$ cat config.mk
export PLATFORM = asap7
export DESIGN_NAME = bist_engine
export DESIGN_NICKNAME = d
export VERILOG_FILES = /design/src/rtl/bist_pkg.sv /design/src/rtl/bist_lfsr.sv /design/src/rtl/bist_engine.sv
export SDC_FILE = /design/constraint.sdc
export NUM_CORES = 1
export LEC_CHECK = 0
export BUFFER_PORTS_ARGS = -buffer_cell BUFx2_ASAP7_75t_R
export CELL_PAD_IN_SITES_DETAIL_PLACEMENT = 0
export CELL_PAD_IN_SITES_GLOBAL_PLACEMENT = 1
export CORE_UTILIZATION = 43
export CORNER = BC
export CTS_CLUSTER_DIAMETER = 10
export DETAILED_ROUTE_END_ITERATION = 12
export PLACE_DENSITY = 0.9
export SLEW_MARGIN = 20
export SYNTH_ARGS = -nofsm -noshare
export SYNTH_HDL_FRONTEND = slang
export SYNTH_HIERARCHICAL = 1
export SYNTH_MINIMUM_KEEP_SIZE = 0
export SYNTH_SLANG_ARGS = --single-unit
$ cat constraint.sdc
# times in ps, capacitances in fF
create_clock -name clk -period 280 [get_ports clk]
set_clock_uncertainty 20 [all_clocks]
set_input_delay 56 -clock clk [delete_from_list [all_inputs] [get_ports clk]]
set_output_delay 56 -clock clk [all_outputs]
set_load 0.5 [all_outputs]
$ cat src/rtl/bist_pkg.sv
// Shared types and helpers for the BIST engine: FSM state encoding and the
// generic Fibonacci shift step used by both the pattern LFSR and the MISR.
package bist_pkg;

  localparam int LFSR_MAX_W = 32;

  typedef enum logic [1:0] {
    IDLE,
    RUN,
    DRAIN,
    DONE
  } state_t;

  // Operands are zero-extended; the caller truncates the result back to its width.
  function automatic logic [LFSR_MAX_W-1:0] lfsr_step(input logic [LFSR_MAX_W-1:0] state,
                                                      input logic [LFSR_MAX_W-1:0] poly);
    return (state << 1) | LFSR_MAX_W'(^(state & poly));
  endfunction

endpackage

$ cat src/rtl/bist_lfsr.sv
// Loadable Fibonacci shift register; par_in is XORed into the shifted value,
// so the same block serves as pattern generator (par_in=0) and as a MISR.
module bist_lfsr
  import bist_pkg::*;
#(
  parameter int           W    = 4,
  parameter logic [W-1:0] POLY = '0,
  parameter logic [W-1:0] SEED = W'(1)
) (
  input  logic         clk,
  input  logic         rst,
  input  logic         load,
  input  logic         shift,
  input  logic [W-1:0] par_in,
  output logic [W-1:0] value,
  output logic [W-1:0] value_next
);

  logic [W-1:0] r_value;

  if (W < 2 || W > LFSR_MAX_W) begin : g_bad_width
    $error("bist_lfsr: W must be in 2..%0d", LFSR_MAX_W);
  end

  // NOTE: the default assignment first keeps this block purely combinational (no latch).
  always_comb begin
    value_next = r_value;
    if (load) begin
      value_next = SEED;
    end else if (shift) begin
      value_next = W'(lfsr_step(LFSR_MAX_W'(r_value), LFSR_MAX_W'(POLY))) ^ par_in;
    end
  end

  // NOTE: state registers use non-blocking assignments so every flop samples pre-edge values.
  always_ff @(posedge clk) begin
    if (rst) begin
      r_value <= SEED;
    end else begin
      r_value <= value_next;
    end
  end

  assign value = r_value;

endmodule

$ cat src/rtl/bist_engine.sv
// BIST controller: drives NUM_PAT LFSR patterns into a CUT, compacts the
// responses in a MISR and holds a pass/fail verdict against GOLDEN.
module bist_engine
  import bist_pkg::*;
#(
  parameter int                PAT_W    = 3,
  parameter logic [PAT_W-1:0]  PAT_POLY = 3'b110,
  parameter logic [PAT_W-1:0]  PAT_SEED = 3'b111,
  parameter int                RESP_W   = 1,
  parameter int                SIG_W    = 4,
  parameter logic [SIG_W-1:0]  SIG_POLY = 4'b0100,
  parameter logic [SIG_W-1:0]  SIG_SEED = 4'b0001,
  parameter int                NUM_PAT  = 7,
  parameter int                RESP_LAT = 0,
  parameter logic [SIG_W-1:0]  GOLDEN   = 4'b0100
) (
  input  logic              clk,
  input  logic              rst,
  input  logic              start,
  input  logic              abort,
  output logic [PAT_W-1:0]  pattern,
  output logic              pat_valid,
  input  logic [RESP_W-1:0] resp,
  output logic              busy,
  output logic              done,
  output logic              pass,
  output logic [SIG_W-1:0]  signature
);

  localparam int CNT_W = $clog2(NUM_PAT + 1);
  localparam int DRN_W = (RESP_LAT > 1) ? $clog2(RESP_LAT) : 1;

  if (PAT_SEED == '0) begin : g_bad_seed
    $error("bist_engine: PAT_SEED must be non-zero");
  end
  if (NUM_PAT < 1 || RESP_W > SIG_W || RESP_LAT < 0) begin : g_bad_params
    $error("bist_engine: illegal NUM_PAT, RESP_W or RESP_LAT");
  end

  state_t           r_state;
  logic [CNT_W-1:0] r_cnt;
  logic [DRN_W-1:0] r_drain_cnt;
  logic             r_busy, r_done, r_pass, r_pat_valid;

  logic             w_load, w_gen_shift, w_cap, w_misr_shift;
  logic [SIG_W-1:0] w_misr_next, w_resp_ext;
  logic [PAT_W-1:0] w_pat_next;

  assign w_load       = start && !abort && (r_state == IDLE || r_state == DONE);
  assign w_gen_shift  = (r_state == RUN) && !abort;
  assign w_misr_shift = w_cap && !abort;
  assign w_resp_ext   = SIG_W'(resp);

  bist_lfsr #(.W(PAT_W), .POLY(PAT_POLY), .SEED(PAT_SEED)) u_pat_gen (
    .clk        (clk),
    .rst        (rst),
    .load       (w_load),
    .shift      (w_gen_shift),
    .par_in     ('0),
    .value      (pattern),
    .value_next (w_pat_next)
  );

  bist_lfsr #(.W(SIG_W), .POLY(SIG_POLY), .SEED(SIG_SEED)) u_misr (
    .clk        (clk),
    .rst        (rst),
    .load       (w_load),
    .shift      (w_misr_shift),
    .par_in     (w_resp_ext),
    .value      (signature),
    .value_next (w_misr_next)
  );

  // Capture strobe: pat_valid delayed to line up with the CUT's response latency.
  if (RESP_LAT == 0) begin : g_no_pipe
    assign w_cap = r_pat_valid;
  end else begin : g_pipe
    logic [RESP_LAT-1:0] r_vpipe;
    always_ff @(posedge clk) begin
      if (rst || abort) begin
        r_vpipe <= '0;
      end else begin
        r_vpipe <= RESP_LAT'({r_vpipe, r_pat_valid});
      end
    end
    assign w_cap = r_vpipe[RESP_LAT-1];
  end

  always_ff @(posedge clk) begin
    if (rst || abort) begin
      r_state     <= IDLE;
      r_cnt       <= '0;
      r_drain_cnt <= '0;
      r_busy      <= 1'b0;
      r_done      <= 1'b0;
      r_pass      <= 1'b0;
      r_pat_valid <= 1'b0;
    end else begin
      case (r_state)
        IDLE, DONE: begin
          if (start) begin
            r_state     <= RUN;
            r_cnt       <= '0;
            r_busy      <= 1'b1;
            r_pat_valid <= 1'b1;
            r_done      <= 1'b0;
            r_pass      <= 1'b0;
          end
        end
        RUN: begin
          r_cnt <= r_cnt + CNT_W'(1);
          if (int'(r_cnt) == NUM_PAT - 1) begin
            r_pat_valid <= 1'b0;
            if (RESP_LAT > 0) begin
              r_state     <= DRAIN;
              r_drain_cnt <= '0;
            end else begin
              r_state <= DONE;
              r_busy  <= 1'b0;
              r_done  <= 1'b1;
              r_pass  <= (w_misr_next == GOLDEN);
            end
          end
        end
        DRAIN: begin
          r_drain_cnt <= r_drain_cnt + DRN_W'(1);
          if (int'(r_drain_cnt) == RESP_LAT - 1) begin
            r_state <= DONE;
            r_busy  <= 1'b0;
            r_done  <= 1'b1;
            r_pass  <= (w_misr_next == GOLDEN);
          end
        end
        default: r_state <= IDLE;
      endcase
    end
  end

  assign busy      = r_busy;
  assign done      = r_done;
  assign pass      = r_pass;
  assign pat_valid = r_pat_valid;

endmodule

==> results of run 1 <==
-- power by group through the flow --
| stage | Sequential, mW | Combinational, mW | Clock (mW) |
|---|---|---|---|
| after CTS | 0.0796 | 0.0254 | 0.0387 |
| after global placement | 0.0824 | 0.0251 | 0 |
| after global routing | 0.0797 | 0.0267 | 0.0405 |
| after detailed placement | 0.0825 | 0.0252 | 0 |
| after floorplan | 0.0822 | 0.0210 | 0 |
| final | 0.0796 | 0.0252 | 0.0378 |
-- per-layer routing --
| layer | part of all wire, % | GRT usage, % | vias to the layer above |
|---|---|---|---|
| M1 | - | - | 339 |
| M2 | 38 | 10.3 | 444 |
| M3 | 51 | 9.67 | 44 |
| M4 | 7.9 | 2.17 | 10 |
| M5 | 2.6 | 1.03 | 0 |
| M6 | 0 | 0 | 0 |
| M7 | 0 | 0 | - |
-- final cells by class --
cell class	instances	area share, %
Inverter	13	4.50
Sequential cell	14	27.4
Clock buffer	3	1.47
Tap cell	38	7.44
Timing Repair Buffer	17	8.51
Tie cell	6	1.76
Multi-Input combinational cell	65	48.9
-- flip-flops by register name (all words and copies together) (netlist names) --
name	flops
u_misr/value	4
pass	1
r_cnt	3
u_pat_gen/value	3
busy	1
r_state	2
-- worst min path at each step --
stage               cells past startpoint  slack [ps]       end     start
global route                            3          27  r_cnt[2]     abort
detailed placement                      1          25  r_cnt[1]  r_cnt[1]
floorplan                               1          23  r_cnt[1]  r_cnt[1]
finish                                  1          25  r_cnt[1]  r_cnt[1]
global placement                        1          25  r_cnt[1]  r_cnt[1]
CTS                                     1          25  r_cnt[1]  r_cnt[1]
-- metrics by stage --
stage | hold slack [ps] | cells
4_1_cts | 24.8 | 156
3_5_place_dp | 24.7 | 153
5_1_grt | 27.3 | 156
2_1_floorplan | 22.7 | 104
3_3_place_gp | 24.5 | 153
6_report | 24.7 | 156
-- cell usage in the layout, fill, tap and decap left out --
master and count:
OR4x2 1, INVx1 12, OA21x2 1, XNOR2x1 6
AO221x2 1, OR3x4 1, AND4x2 1, BUFx2 18
OR3x1 3, AO21x1 6, AOI21x1 4, OR3x2 2
XNOR2x2 3, TIELOx1 6, OR2x2 1, BUFx3 2
OA211x2 1, NOR2x1 16, AND2x2 4, INVx8 1
DFFHQNx1 14, NAND2x1 5, AOI211x1 2, NOR3x1 3
OAI22x1 1, OR4x1 3
==> out/metrics.cfg, run 1 <==
[floorplanning]
dieArea_um2 = 55.3
dieWidth_um = 7.44
initial_core_util_pct = 45.9
coreArea_um2 = 27.7
die_y_um = 7.44
io-pin-count = 16
rows = 19

[sta]
clock.fmax_mhz = 4030
setup_slack_ps = 31.8
finalCriticalPeriod_ps = 248
min_period_over_period_pct = 88.7
setup_viol = 0
slew_violations = 0
hold_viol = 0
fin_setup_tns_ps = 0
worst_pin_slew_ps = 64.5
rsz0062_at_grt = no
relSlewSlack_pct = 79.8

[clocking]
clkSinkCount = 14
cts_resized = 0
cts_tree = built
root_buffer = BUFx2
numCtsBuffers = 3
postCtsSetupBuffers = 0
path_clk_slew_ps = 18
cts-hold-fix-buffers = 0
clk-insertion-delay-late_ps = 31
htreeDepth = 1
cts_buffer_depth = 2

[placed_design]
dpl-instance-area_um2 = 14.7
hpwlAfterDp_um = 152
port_buffers = 15
dp_slack_ps = 29.2
gp_congestion = 0.466

[worst_setup_path]
reg2reg_depth = 7
cp.arrival_ps = 252
rrSetupSlack_ps = 32
path_delay_family = simple AND/OR/NAND/NOR gates
critical_path_buf_inv_count = 0
worst-path-stages = 7
cp_common_cell = OR4x1
worstSetupEndpoint = pass
cp_max_fo = 10
rr_endpoint = pass
r2r_start = r_state[0]
cp-end-kind = flip-flop
crit_path_max_incr_delay_ps = 53
start_kind = flip-flop
timing_worst_setup_path_type = flip-flop to flip-flop
crit_chain = XNOR2x1, NAND2x1, NOR2x1, OR3x1, OR4x1, OR4x1, AOI21x1
critical_path.slowest_cell = DFFHQNx1
cp-startpoint = r_state[0]
crit_required_ps = 284

[run_status]
status = finished clean

[grt]
track_usage_pct = 4.78
grt_pass1_wl_um = 359
grt_max_degree = 11
grt_pass1_vias = 844
grt-ovfl-total = 0

[power_and_ir_drop]
fin_total_pwr_uw = 143
seqPwrFrac_pct = 55.8
p_int_uw = 104
p_per_area_mw_per_mm2 = 9580
p_clk_share_pct = 26.5
share_comb_of_total_power_pct = 17.7
sw_frac_of_total_pct = 27.1
leakagePower_nw = 9.22
ir_drop_uv = 4170
power_switching_uw = 38.7

[route]
vias = 837
wl_m2_um = 73
dr.pass1.iters = 2
drtIter0Drc = 1
drc = 0
wl_m4_um = 15
wl_per_cell_um = 1.22
ant_nets = 0
wl_um = 191
wl_m3_um = 97
viasPerCell = 5.37

[cells_and_area]
final_nets = 125
syn2layout_area_growth_pct = 17.2
n_fill_cell = 160
drive_above_1_share_pct = 31.4
seq_area_um2 = 4.08
fin_util_pct = 53.8
stdcell_area_um2 = 14.9
multi_input_area_um2 = 7.29
antennaDiodeCount = 0

[run]
cap_violations = 0

[synth]
yosysWarningCount = 34
synthCells = 99
syn_area_um2 = 12.7
syn_area_per_cell_um2 = 0.128

[min_path]
hold_path.class = flip-flop to flip-flop

(Power assumes the default switching activity.)
==> inputs of run 2 (changes only) <==
--- a/config.mk
+++ b/config.mk
@@ -8,11 +8,12 @@
 export BUFFER_PORTS_ARGS = -buffer_cell BUFx2_ASAP7_75t_R
 export CELL_PAD_IN_SITES_DETAIL_PLACEMENT = 0
 export CELL_PAD_IN_SITES_GLOBAL_PLACEMENT = 1
-export CORE_UTILIZATION = 43
+export CORE_UTILIZATION = 45
 export CORNER = BC
+export CTS_BUF_LIST = BUFx8_ASAP7_75t_R
 export CTS_CLUSTER_DIAMETER = 10
 export DETAILED_ROUTE_END_ITERATION = 12
-export PLACE_DENSITY = 0.9
+export PLACE_DENSITY = 0.93
 export SLEW_MARGIN = 20
 export SYNTH_ARGS = -nofsm -noshare
 export SYNTH_HDL_FRONTEND = slang
==> run 2 against run 1 <==
Compared with the run above:
- design area up 3.2%
- cell count up 0.64%
- critical endpoint unchanged
- sequential power up 1%
- global-route usage up 0.064 points
- worst hold slack better by 0.60 ps
- flip-flop and latch count unchanged
- core utilization up 3.5 points
- register-to-register slack better by 3 ps
- largest power group is now clock
==> out/metrics.cfg, run 2 (synthesis gave the netlist of run 1 again) <==
[run]
cap_violations = 0

[clocking]
clk-insertion-delay-late_ps = 33
numCtsBuffers = 3
postCtsSetupBuffers = 0
cts-hold-fix-buffers = 0
clkSinkCount = 14
cts_resized = 0
htreeDepth = 1
cts_tree = built
cts_buffer_depth = 2
path_clk_slew_ps = 10
root_buffer = BUFx8

[min_path]
whs_path_depth = 1
hold_path.class = flip-flop to flip-flop

[cells_and_area]
layout_commonest_cell = NOR2x1
antennaDiodeCount = 0
syn2layout_area_growth_pct = 21.0
fin_util_pct = 57.2
final_nets = 125
final_cell_mix = 16 x NOR2x1, 15 x BUFx2, 14 x DFFHQNx1
fin_cells = 157
largest_reg_flops = 4
stdcell_area_um2 = 15.4
drive_above_1_share_pct = 31.9

[route]
drc = 0
ant_nets = 0
vias = 812
viasPerCell = 5.17
dr.pass1.iters = 2
wl_um = 191
wl_per_cell_um = 1.22
drtIter0Drc = 10

[placed_design]
dpl-instance-area_um2 = 14.7
hpwlAfterDp_um = 157
dp_cells = 153
port_buffers = 15
gp_congestion = 0.468

[grt]
track_usage_pct = 4.85
grt_max_degree = 11
grt_pass1_wl_um = 323
grt-ovfl-total = 0
grt_pass1_vias = 789

[power_and_ir_drop]
sw_frac_of_total_pct = 21.6
ir_drop_uv = 4530
p_clk_share_pct = 46.4
p_int_uw = 154
seqPwrFrac_pct = 40.8
share_comb_of_total_power_pct = 12.8
leakagePower_nw = 9.70
fin_total_pwr_uw = 197
p_per_area_mw_per_mm2 = 12800
power_switching_uw = 42.6

[sta]
min_period_over_period_pct = 87.8
fin_setup_tns_ps = 0
slew_violations = 0
hold_viol = 0
rsz0062_at_grt = no
setup_viol = 0
clock.fmax_mhz = 4070
finalCriticalPeriod_ps = 246
relSlewSlack_pct = 80.4
worst_pin_slew_ps = 62.7

[floorplanning]
dieArea_um2 = 53.5
coreArea_um2 = 26.9
die_y_um = 7.32
io-pin-count = 16
rows = 19
initial_core_util_pct = 47.3
dieWidth_um = 7.32

[worst_setup_path]
crit_chain = XNOR2x1, NAND2x1, NOR2x1, OR3x1, OR4x1, OR4x1, AOI21x1
cp_common_cell = OR4x1
timing_worst_setup_path_type = flip-flop to flip-flop
start_kind = flip-flop
crit_required_ps = 284
critical_path.slowest_cell = DFFHQNx1
reg2reg_depth = 7
rrSetupSlack_ps = 34
cp.arrival_ps = 250
cp_max_fo = 10
cp-end-kind = flip-flop
crit_path_max_incr_delay_ps = 52

[run_status]
status = finished clean

-- run 2: final timing paths --
check        startpoint       end
max          r_state[0]      pass
min            r_cnt[1]  r_cnt[1]
max reg2reg  r_state[0]      pass
min reg2reg    r_cnt[1]  r_cnt[1]
-- run 2: power by group through the flow --
stage / Combinational [mW] / Clock [mW] / Sequential (mW)
2_1_floorplan: 0.0210 / 0 / 0.0822
3_3_place_gp: 0.0250 / 0 / 0.0824
3_5_place_dp: 0.0253 / 0 / 0.0825
5_1_grt: 0.0265 / 0.0949 / 0.0804
6_report: 0.0252 / 0.0915 / 0.0804
4_1_cts: 0.0254 / 0.0922 / 0.0804
-- run 2: area by class of cell --
cell class                      count  area, um2
Inverter                           13      0.671
Tap cell                           38       1.11
Clock buffer                        4      0.700
Fill cell                         138       11.5
Tie cell                            6      0.262
Sequential cell                    14       4.08
Multi-Input combinational cell     65       7.29
Timing Repair Buffer               17       1.27
-- run 2: worst max-delay path, delay by kind of cell (launching register included) --
kind	cells	cell delay [ps]
compound gates	1	9
xor+xnor	1	22
simple gates	5	133
flops	1	52
-- run 2: metal layers --
| layer | vias to the layer above | GRT usage, % | routed length [um] |
|---|---|---|---|
| M7 | - | 0 | 0 |
| M6 | 0 | 0 | 0 |
| M5 | 0 | 1.91 | 7 |
| M4 | 9 | 2.36 | 18 |
| M3 | 32 | 9.80 | 95 |
| M2 | 427 | 9.65 | 70 |
| M1 | 344 | - | - |
-- run 2: metrics by stage --
stage	hold slack, ps	worst slack, ps
global placement	24.1	31.4
global route	27.4	25.8
CTS	25.3	34.0
floorplan	22.7	35.1
finish	25.3	34.3
detailed placement	24.4	29.5
